===== config.mk =====
export PLATFORM = asap7
export DESIGN_NAME = cola_impresion
export DESIGN_NICKNAME = d
export VERILOG_FILES = /design/src/rtl/cola_impresion.sv
export SDC_FILE = /design/constraint.sdc
export NUM_CORES = 1
export LEC_CHECK = 0
export ABC_AREA = 1
export BUFFER_PORTS_ARGS = -buffer_cell BUFx2_ASAP7_75t_R
export CAP_MARGIN = 30
export CORE_ASPECT_RATIO = 0.75
export CORE_MARGIN = 2
export CORE_UTILIZATION = 40
export CORNER = BC
export CTS_BUF_LIST = BUFx8_ASAP7_75t_R BUFx16f_ASAP7_75t_R
export DETAILED_ROUTE_END_ITERATION = 7
export GPL_TIMING_DRIVEN = 0
export PLACE_DENSITY = 0.68
export SETUP_SLACK_MARGIN = 20.0
export SLEW_MARGIN = 20
export SYNTH_ARGS = -nofsm -noshare
export SYNTH_HDL_FRONTEND = slang
export SYNTH_SLANG_ARGS = --single-unit
export TNS_END_PERCENT = 20

===== constraint.sdc =====
# times in ps, capacitances in fF
create_clock -name clk -period 250 [get_ports clk]
set_input_delay 75 -clock clk [delete_from_list [all_inputs] [get_ports clk]]
set_output_delay 75 -clock clk [all_outputs]
set_load 0.5 [all_outputs]

===== src/rtl/cola_impresion.sv =====
// cola_impresion: print-job initiator for the color and black printer channels.
// Jobs ({color, paginas}) are queued in a small FIFO and dispatched in order to the
// matching channel as a one-cycle start strobe plus page code. The FSM then waits for
// the channel's fin level, and holds the queue while the head channel reports ink empty.
//
// Ports:
//   clk, reset            clock; asynchronous active-low reset
//   prendido              power enable (blocks acceptance and leaving IDLE)
//   pedir/color_in/paginas_in  job request strobe and its payload
//   error_color/negro     ink-empty levels; fin_color/negro  job-complete levels
//   senal_color/negra     one-cycle start strobes; paginas  page code in flight
//   ocupado, esperando_tinta  FSM not idle / blocked on ink
//   vacio, lleno, cuenta  FIFO status and occupancy (excludes job in flight)
//   rechazado             one-cycle pulse on a dropped request
//   falla                 sticky timeout flag
module cola_impresion #(
  parameter int unsigned DEPTH   = 4,
  parameter int unsigned TIMEOUT = 255
) (
  input  logic                    clk,
  input  logic                    reset,
  input  logic                    prendido,
  input  logic                    pedir,
  input  logic                    color_in,
  input  logic [1:0]              paginas_in,
  input  logic                    error_color,
  input  logic                    error_negro,
  input  logic                    fin_color,
  input  logic                    fin_negro,
  output logic                    senal_color,
  output logic                    senal_negra,
  output logic [1:0]              paginas,
  output logic                    ocupado,
  output logic                    esperando_tinta,
  output logic                    vacio,
  output logic                    lleno,
  output logic [$clog2(DEPTH):0]  cuenta,
  output logic                    rechazado,
  output logic                    falla
);

  localparam int unsigned AW = $clog2(DEPTH);
  localparam logic [AW:0] CuentaLlena = (AW + 1)'(DEPTH);
  // ESPERA lasts at most TIMEOUT cycles: counter runs 0..TIMEOUT-1.
  localparam logic [7:0]  CntUltimo   = 8'(TIMEOUT - 1);

  typedef enum logic [2:0] {
    StIdle, StEmitir, StEspera, StLiberar, StBloqueado
  } estado_t;

  estado_t       estado_q, estado_d;
  logic [7:0]    cnt_q, cnt_d;
  logic          canal_q;            // channel of job in flight: 1 = color
  logic [2:0]    mem_q [DEPTH];
  logic [AW-1:0] wr_ptr_q, rd_ptr_q;
  logic [AW:0]   cuenta_d;

  logic          push, pop, rechazo, timeout_hit, entrar_emitir;
  logic [2:0]    cabeza;
  logic          cabeza_color, error_cabeza, fin_activo;

  always_comb begin
    push          = pedir & prendido & (paginas_in != 2'd0) & ~lleno;
    rechazo       = pedir & (~prendido | (paginas_in == 2'd0) | lleno);
    cabeza        = mem_q[rd_ptr_q];
    cabeza_color  = cabeza[2];
    error_cabeza  = cabeza_color ? error_color : error_negro;
    fin_activo    = canal_q ? fin_color : fin_negro;

    estado_d    = estado_q;
    cnt_d       = cnt_q;
    pop         = 1'b0;
    timeout_hit = 1'b0;

    unique case (estado_q)
      StIdle: begin
        if (!vacio && prendido) begin
          estado_d = error_cabeza ? StBloqueado : StEmitir;
        end
      end
      StEmitir: begin
        pop      = 1'b1;
        cnt_d    = '0;
        estado_d = StEspera;
      end
      StEspera: begin
        if (fin_activo) begin
          estado_d = StLiberar;
        end else if (cnt_q == CntUltimo) begin
          timeout_hit = 1'b1;
          estado_d    = StIdle;
        end else begin
          cnt_d = cnt_q + 8'd1;
        end
      end
      // Wait for fin to drop so one fin level cannot complete two jobs.
      StLiberar: begin
        if (!fin_activo) estado_d = StIdle;
      end
      StBloqueado: begin
        if (!error_cabeza) estado_d = StIdle;
      end
      default: estado_d = StIdle;
    endcase

    entrar_emitir = (estado_q == StIdle) && (estado_d == StEmitir);

    cuenta_d = cuenta;
    unique case ({push, pop})
      2'b10:   cuenta_d = cuenta + (AW + 1)'(1);
      2'b01:   cuenta_d = cuenta - (AW + 1)'(1);
      default: cuenta_d = cuenta;
    endcase
  end

  always_ff @(posedge clk or negedge reset) begin
    if (!reset) begin
      estado_q        <= StIdle;
      cnt_q           <= '0;
      canal_q         <= 1'b0;
      wr_ptr_q        <= '0;
      rd_ptr_q        <= '0;
      for (int i = 0; i < int'(DEPTH); i++) mem_q[i] <= '0;
      cuenta          <= '0;
      vacio           <= 1'b1;
      lleno           <= 1'b0;
      senal_color     <= 1'b0;
      senal_negra     <= 1'b0;
      paginas         <= 2'd0;
      ocupado         <= 1'b0;
      esperando_tinta <= 1'b0;
      rechazado       <= 1'b0;
      falla           <= 1'b0;
    end else begin
      estado_q <= estado_d;
      cnt_q    <= cnt_d;
      if (push) begin
        mem_q[wr_ptr_q] <= {color_in, paginas_in};
        wr_ptr_q        <= wr_ptr_q + AW'(1);
      end
      if (pop) rd_ptr_q <= rd_ptr_q + AW'(1);
      cuenta <= cuenta_d;
      vacio  <= (cuenta_d == '0);
      lleno  <= (cuenta_d == CuentaLlena);
      // Strobe and page code are launched on entry so they line up with EMITIR.
      senal_color <= entrar_emitir & cabeza_color;
      senal_negra <= entrar_emitir & ~cabeza_color;
      if (entrar_emitir) begin
        paginas <= cabeza[1:0];
        canal_q <= cabeza_color;
      end
      ocupado         <= (estado_d != StIdle);
      esperando_tinta <= (estado_d == StBloqueado);
      rechazado       <= rechazo;
      falla           <= falla | timeout_hit;
    end
  end

endmodule


* After elaboration in Yosys (flattened, before gate mapping)
Index checks and enable logic that the tools add are counted.
** Operators by class
- Mux-type cells :: 23
- Divide/modulo/power cells :: 0
- Add/sub/neg operators :: 5
- Shift-type cells :: 0
- Bitwise operators :: 14
- $mul :: 0
- Reductions and logical operators :: 11
- Magnitude comparators :: 3
- Eq/ne operators :: 12
** Operator list (count)
- $mux W3 :: 9
- $mux W8 :: 2
- $pmux W8 S2 :: 1
- $pmux W3 S5 :: 1
- $bwmux W12 :: 1
- $eq A3 B3 Y1 const B :: 3
- $add A8 B1 Y8 const B :: 1
- $eq A8 B8 Y1 const B :: 1
- $and A1 B1 Y1 :: 6
- $bmux W3 S2 :: 1
- $demux W3 S2 :: 1
- $eq A3 B1 Y1 const B :: 2
- $eq A3 B2 Y1 const B :: 2
- $ge A3 B3 Y1 const B :: 2
- $logic_not A3 Y1 :: 2
- $mux W1 :: 6
- $not A2 Y3 :: 2
- $pmux W3 S2 :: 1
- $add A2 B1 Y2 const B :: 2
- $ne A2 B2 Y1 const B :: 2
- $reduce_bool A2 Y1 :: 2
- $add A3 B1 Y3 const B :: 1
- $logic_and A1 B1 Y1 :: 3
- $lt A3 B1 Y1 const B :: 1
- other kinds (9) :: 13
** Word-level totals
- Bits in read-only memories :: 0
- Bits in latches :: 0
- RAM bits :: 0
- Register bits :: 41
- Memories :: 0

* Depth between registers and ports, before layout
Gate-level depths: netlist of run 1.
- Depth after elaboration :: 11
- Depth in mapped cells :: 10
- Depth with buffers taken out :: 9

* Least setup slack after synthesis of run 1
No wires, ideal clock.
- Path type :: input to register
- Start :: input paginas_in[0]
- End :: register vacio
- Path slack :: 39.3 ps
- Path buffers :: 0
- Arrival :: 195.7 ps
- Stages :: 7
- Cell sequence :: NOR2x1 NOR3x1 AND4x2 NOR2x1 XOR2x2 INVx4 NOR2x2
** Between the ends
- Word-level cells in the longest chain between the ends :: 6
** Ends and longest elaborated chain
- start, declared :: line 25 : input logic [1:0] paginas_in,
- $reduce_bool A2 Y1 (*) :: line 63 : push = pedir & prendido & (paginas_in != 2'd0) & ~lleno;
- $and A1 B1 Y1 (*) (2 in a row) :: line 63
- $eq A2 B1 Y1 / $eq A2 B2 Y1 (equally long branches) :: line 109 : unique case ({push, pop})
- $pmux W3 S2 (*) :: line 109
- via cuenta_d[2] :: line 56 : logic [AW:0] cuenta_d;
- $logic_not A3 Y1 (*) :: line 143 : vacio <= (cuenta_d == '0);
- end signal, assigned :: line 143
- end, declared :: line 35 : output logic vacio,
The timed path passes the listed nets; every way through them passes the cells marked *.
A chain may end at the register's enable or synchronous reset.

* Worst setup path after layout of run 1
- Start :: register cuenta[1]
- End :: output cuenta[1]
** RTL lines
- start, declared :: line 37 : output logic [$clog2(DEPTH):0] cuenta,
- start signal, assigned :: line 142 : cuenta <= cuenta_d;
No word-level cell between the ends.

==> qor.log, run 1 <==
INFO  run_status     run_status=finished, final reports clean
INFO  critical_path  cp-start-kind=flop
INFO  worst_hold_path timing.hold.worst_path_depth=1
INFO  floorplan      initial_utilization=41.5%
INFO  pwr            pwr_density_cell=32900mW/mm^2
INFO  route          route.final.wire_length=507microns
INFO  sta            fmax=4700MHz
INFO  floorplan      floorplan.rows=28
INFO  floorplan      placeableCoreArea=77.6squm
INFO  synthesis      ys_top_cells_by_area=DFFASRHQNx1 (47%), NOR2x1 (9.2%), NAND2x1 (6.8%)
INFO  synthesis      mappedNetlistArea=32.2squm
INFO  floorplan      io_pins=24
INFO  floorplan      die-area=169squm
INFO  route          num_vias=1918
INFO  synthesis      synth_comb_area_leader=simple AND/OR/NAND/NOR gates
INFO  sta            timing.slew.headroom=58.3%
INFO  pwr            cellLeakagePower=0.0183uW
INFO  synthesis      synth-compound-area-share=14.4%
INFO  sta            final.setup.tns=0ps
INFO  critical_path  setup.worst_path.end_class=primary output
INFO  route          drt_pass1_iterations=3
INFO  clock_tree     cts_root_buffer=BUFx8
INFO  floorplan      die_y=11.8microns
INFO  clock_tree     cts.sinks=40
INFO  synthesis      ys_top_cells_by_count=DFFASRHQNx1 (40), NOR2x1 (34), INVx1 (32)
INFO  grt            grt_pass1_wl=861microns
INFO  synthesis      postSynthRegisterBits=40
INFO  place          buffer_ports.inserted=23
INFO  layout         antennaDiodeCount=0
INFO  clock_tree     cts.path.max_buffers=2
INFO  place          gp_routability_congestion=0.536
INFO  synthesis      yosys.area_share.xor_xnor=3.48%
INFO  route          detail_route.drc_violations=0
INFO  sta            hold_violations=0
INFO  critical_path  crit_arrival=138ps
INFO  clock_tree     clk_latency=37ps
INFO  critical_path  required=175ps
INFO  route          vias_per_cell=5.50
INFO  grt            grtUsagem3=7.28%
INFO  clock_tree     cts-resized-gates=0
INFO  floorplan      die_x=14.4microns
INFO  sta            finalWorstPathRequiredPeriod=213ps
INFO  clock_tree     htree_num_levels=2
INFO  sta            setup_viol=0
INFO  layout         final_net_count=303
INFO  synthesis      synthFlopType=DFFASRHQNx1
INFO  clock_tree     cts_tree=built
INFO  route          drt_iter0_drc=56
INFO  pwr            vdd.ir_drop.worst=0.0102V
INFO  route          avgRoutedWirePerCell=1.45microns
INFO  clock_tree     postCtsSetupBuffers=0
INFO  critical_path  worst-setup-path-type=flop to primary output
INFO  synthesis      synth-simple-area-share=27.5%
INFO  synthesis      yosys_warnings=1
INFO  grt            largest_net_degree_at_the_start_of_global_routing=41
INFO  synthesis      synth.yosys.seq_area_share=47.1%
INFO  critical_path  r2r_cell_count=9
INFO  clock_tree     clock_slew_seen_by_the_registers_of_the_worst_setup_and_hold_paths=13ps
INFO  synthesis      synthDominantAreaCellType=DFFASRHQNx1
INFO  synthesis      synth_top_area_share=47.1%
INFO  sta            grt_setup_unrepaired=false
INFO  synthesis      synth.most_common_cell=DFFASRHQNx1
INFO  grt            grt.overflow.total=0
INFO  route          ant_nets=0
INFO  pwr            p_total=1260uW
INFO  job            max-cap-violations=0
INFO  place          post-dp-hpwl=405microns
INFO  grt            first_global_vias=1827
INFO  synthesis      netlist-cell-type-count=30
INFO  grt            use_m2=8.71%
INFO  layout         fillers=438
INFO  synthesis      share_of_async_settable_or_async_resettable_flops_after_synthesis=100%
INFO  sta            finClkSkew=2.72ps
INFO  clock_tree     cts.hold.buffers_added=0
INFO  synthesis      post_synth_fa_ha_maj_area_fraction=0%
INFO  clock_tree     cts_inserted_buffers=5
INFO  grt            global_route.usage.m4=1.49%
INFO  sta            transition_time_at_the_pin_with_the_least_slew_margin=134ps
INFO  grt            grt.busiest_layer=M2
INFO  synthesis      avgSynthCellArea=0.144squm
INFO  sta            layout_worst_path_cycle_share=85.1%
INFO  layout         drive_gt1_share=24.9%
INFO  grt            global_route.usage.total=3.91%
INFO  critical_path  worst-path-max-fanout=4
INFO  sta            final_max_slew_viol_count=0
INFO  synthesis      syn-instance-count=223
INFO  worst_hold_path timing.hold.worst.class=flop to flop
INFO  layout         syn_to_final_growth=19.1%
==> final timing paths <==
path	startpoint	endpoint	slack (ps)
setup / recovery	cuenta[1]	cuenta[1]	37
hold / removal	falla	falla	38
setup reg to reg	estado_q[1]	vacio	40
hold reg to reg	falla	falla	38
max in group asynchronous	reset	vacio	134
min in group asynchronous	reset	cnt_q[7]	58
==> flip-flops by register name (all words and copies together) (netlist names), 2 cells and up <==
signal and count:
mem_q 12, cuenta 3, rd_ptr_q 2, cnt_q 8, wr_ptr_q 2, paginas 2, estado_q 2
==> critical path, cell delays in order (launching register included) <==
cell and delay, ps:
DFFASRHQNx1 56, INVx1 25, BUFx2 19
==> logic make-up (layout without fill, tap and decap cells) <==
| group | count (synthesis) | after routing |
|---|---|---|
| xor gates and xnor gates | 7 | 7 |
| AOI/OAI and AO/OA | 44 | 44 |
| DFF | 40 | 40 |
| other | 1 | 40 |
| and+or+nand+nor | 89 | 89 |
| buffers and inverters | 42 | 73 |
==> routing by layer <==
metal / share of wire (%) / up-vias / wire, microns
M1: - / 788 / -
M2: 42 / 1035 / 211
M3: 46 / 81 / 233
M4: 7.5 / 14 / 38
M5: 4.7 / 0 / 24
M6: 0 / 0 / 0
M7: 0 / - / 0
==> cell type report <==
type	instances	area, sq um	area share (%)
flip-flops and latches	40	15.2	39.5
clock buffers	5	0.875	2.28
clock inverters	3	0.262	0.684
multi-input cells	140	14.6	38.1
inverters	40	2.00	5.21
plain buffers	2	0.408	1.06
tie cells	40	1.75	4.56
well taps	56	1.63	4.26
repair buffers	23	1.68	4.37
==> metrics by stage <==
stage	cells	utilization (%)	hold slack, ps	setup slack (ps)	cell area, sq um
global route	349	49.5	39.6	32.4	38.4
global placement	341	48.0	37.4	9.11	37.2
finish	349	49.5	37.7	37.2	38.4
floorplan	262	-	35.9	39.3	33.9
CTS	349	49.5	38.0	35.9	38.4
detailed placement	341	48.0	37.8	8.99	37.2
==> placed cells by master (no fill, tap or decap), types with 9 or more instances in the layout <==
cell         Yosys  routed
TIEHIx1          1      40
BUFx2            0      23
NOR2x1          34      34
DFFASRHQNx1     40      40
NAND2x1         25      25
AO21x1          15      15
OAI21x1         13      13
AOI21x1          9       9
INVx1           32      32
==> where the power goes <==
part,total [uW],switching [uW],internal (uW)
Clock,191,92.2,98.4
Sequential,462,98.8,363
Combinational,609,336,274
No activity file was read; power rests on OpenSTA's default activity.
==> run 2: changes to the inputs <==
--- a/config.mk
+++ b/config.mk
@@ -16,9 +16,10 @@
 export DETAILED_ROUTE_END_ITERATION = 7
 export GPL_TIMING_DRIVEN = 0
 export PLACE_DENSITY = 0.68
+export REMOVE_ABC_BUFFERS = 1
 export SETUP_SLACK_MARGIN = 20.0
 export SLEW_MARGIN = 20
 export SYNTH_ARGS = -nofsm -noshare
 export SYNTH_HDL_FRONTEND = slang
 export SYNTH_SLANG_ARGS = --single-unit
-export TNS_END_PERCENT = 20
+export TNS_END_PERCENT = 10
==> run 2 against run 1 <==
Net effect:
- final area decreased by 1.2%
- final cell count shrank 0.57%
- routed wire length rose by 2.0%
- critical path depth is 6 higher
==> qor.log, run 2 (synthesized netlist as in run 1, its figures left out) <==
INFO  run_status     run_status=finished, final reports clean
INFO  sta            finalWorstSetupSlack=29.9ps [-7.26 ps]
INFO  clock_tree     cts-resized-gates=0 [unchanged]
INFO  place          post-dp-hpwl=408microns [+0.67%]
INFO  layout         final_net_count=301 [-0.66%]
INFO  clock_tree     clk_latency=36ps [about the same]
INFO  critical_path  crit_arrival=243ps [+105 ps]
INFO  route          detailroute.wirelength.m4=40microns [+5.3%]
INFO  clock_tree     cts_inserted_buffers=5 [unchanged]
INFO  sta            final_max_slew_viol_count=0 [unchanged]
INFO  route          avgRoutedWirePerCell=1.49microns [+2.6%]
INFO  sta            fmax=4540MHz [-3.3%]
INFO  layout         largest_register=mem_q
INFO  route          detail_route.drc_violations=0 [unchanged]
INFO  place          gp_routability_congestion=0.504 [-5.8%]
INFO  pwr            cellLeakagePower=0.0176uW [-3.7%]
INFO  floorplan      floorplan.rows=28 [unchanged]
INFO  route          drt_iter0_drc=17 [-70%]
INFO  clock_tree     cts_tree=built
INFO  route          num_vias=1964 [+2.4%]
INFO  route          detail_route.wirelength.m2=224microns [+6.2%]
INFO  grt            grt_pass1_wl=860microns [-0.12%]
INFO  route          ant_nets=0 [unchanged]
INFO  clock_tree     postCtsSetupBuffers=0 [unchanged]
INFO  critical_path  worst-path-max-fanout=11 [+7]
INFO  grt            first_global_vias=1840 [+0.71%]
INFO  route          m3_length=233microns [unchanged]
INFO  layout         layout.area.seq=15.2squm [unchanged]
INFO  sta            finClkSkew=1.70ps [-1.02 ps]
INFO  place          buffer_ports.inserted=23 [unchanged]
INFO  floorplan      initial_utilization=41.5% [unchanged]
INFO  sta            grt_setup_unrepaired=false
INFO  critical_path  reg2reg_from=estado_q[1]
INFO  job            max-cap-violations=0 [unchanged]
INFO  layout         drive_gt1_share=24.4% [-0.52 points]
INFO  route          route.final.wire_length=517microns [+2.0%]
INFO  critical_path  required=273ps [+98 ps]
INFO  clock_tree     htree_num_levels=2 [unchanged]
INFO  pwr            pwr_density_cell=32600mW/mm^2 [-0.78%]
INFO  layout         largestRegisters=mem_q (12), cnt_q (8), cuenta (3)
INFO  sta            setup_viol=0 [unchanged]
INFO  grt            global_route.usage.total=3.87% [-0.033 points]
INFO  worst_hold_path hold_wc_startpoint=falla
INFO  layout         area_of_the_multi_input_gates=14.6squm [unchanged]
INFO  grt            largest_net_degree_at_the_start_of_global_routing=41 [unchanged]
INFO  floorplan      io_pins=24 [unchanged]
INFO  sta            timing.slew.headroom=57.3% [-0.97 points]
INFO  clock_tree     cts.sinks=40 [unchanged]
INFO  sta            hold_violations=0 [unchanged]
INFO  worst_hold_path timing.hold.worst.class=flop to flop
INFO  clock_tree     cts.path.max_buffers=2 [unchanged]
INFO  sta            transition_time_at_the_pin_with_the_least_slew_margin=137ps [+3.09 ps]
INFO  route          drt_pass1_iterations=2 [-1]
INFO  clock_tree     clock_slew_seen_by_the_registers_of_the_worst_setup_and_hold_paths=12ps [about the same]
INFO  layout         fillers=405 [-7.5%]
INFO  layout         antennaDiodeCount=0 [unchanged]
INFO  route          vias_per_cell=5.66 [+3.0%]
INFO  floorplan      placeableCoreArea=77.6squm [unchanged]
INFO  sta            layout_worst_path_cycle_share=88.0% [+2.9 points]
INFO  critical_path  cp-start-kind=flop
INFO  layout         syn_to_final_growth=17.7%
INFO  floorplan      die_y=11.8microns [unchanged]
INFO  grt            grt.overflow.total=0 [unchanged]
INFO  floorplan      die-area=169squm [unchanged]
INFO  sta            finalWorstPathRequiredPeriod=220ps [+7.26 ps]
INFO  layout         largest_register_ffs=12 [unchanged]
INFO  critical_path  setup.worst_path.end_class=flop
INFO  sta            final.setup.tns=0ps [unchanged]
INFO  critical_path  worst-setup-path-type=flop to flop
INFO  clock_tree     cts.hold.buffers_added=0 [unchanged]
INFO  place          detailedPlace.worstSlack=8.98ps [-0.00272 ps]
INFO  critical_path  crit_start=estado_q[1]
INFO  pwr            vdd.ir_drop.worst=0.00903V [-11%]
INFO  layout         most-common-layout-cells=DFFASRHQNx1 (40), TIEHIx1 (40), NOR2x1 (34)
INFO  floorplan      die_x=14.4microns [unchanged]
INFO  clock_tree     cts_root_buffer=BUFx8
==> run 2: cell count changes in the layout (fill, tap and decap cells not counted) <==
cell	delta
INVx2	+1
BUFx12f	-1
BUFx6f	-1
INVx5	-1
==> run 2: path summary, 6_finish.rpt <==
kind	cells after the start	endpoint	slack, ps
max in group asynchronous	1	vacio	128
setup / recovery	8	vacio	30
hold / removal	1	falla	37
min in group asynchronous	1	paginas[1]	60
setup reg to reg	8	vacio	30
hold reg to reg	1	falla	37
==> run 2: power by group <==
group | leakage, uW | switching (uW) | internal [uW]
Combinational | 0.0122 | 320 | 259
Sequential | 0.00454 | 110 | 363
Clock | 0.000908 | 87.6 | 96.4
Total | 0.0176 | 518 | 718
==> run 2: critical path, stage by stage (launching register included) <==
cell	delay [ps]
DFFASRHQNx1	59
NAND3x2	36
AOI21x1	25
NAND2x2	15
NOR2x1	10
NOR2x1	9
XOR2x2	30
INVx4	7
NOR2x2	7
==> run 2: final cells by class <==
class / instances / share of cell area, %
flip-flops and latches: 40 / 40.0
multi-input cells: 140 / 38.5
well taps: 56 / 4.31
inverters: 40 / 5.27
clock inverters: 3 / 0.577
clock buffers: 5 / 2.31
repair buffers: 23 / 4.42
tie cells: 40 / 4.61
==> run 2: per-stage QoR <==
stage	total power [uW]	utilization, %	hold WS, ps	std cells	cell area, sq um
floorplan	972	-	35.9	260	33.5
global placement	1050	47.5	37.8	339	36.8
detailed placement	1060	47.5	38.1	339	36.8
CTS	1250	48.9	38.3	347	37.9
global route	1280	48.9	39.4	347	37.9
finish	1240	48.9	37.4	347	37.9
==> run 2: metal layers <==
metal	track usage (%)	share of wire (%)
M4	1.65	7.7
M3	7.03	45
M2	8.96	43
M7	0	0
M5	1.34	3.5
M6	0	0
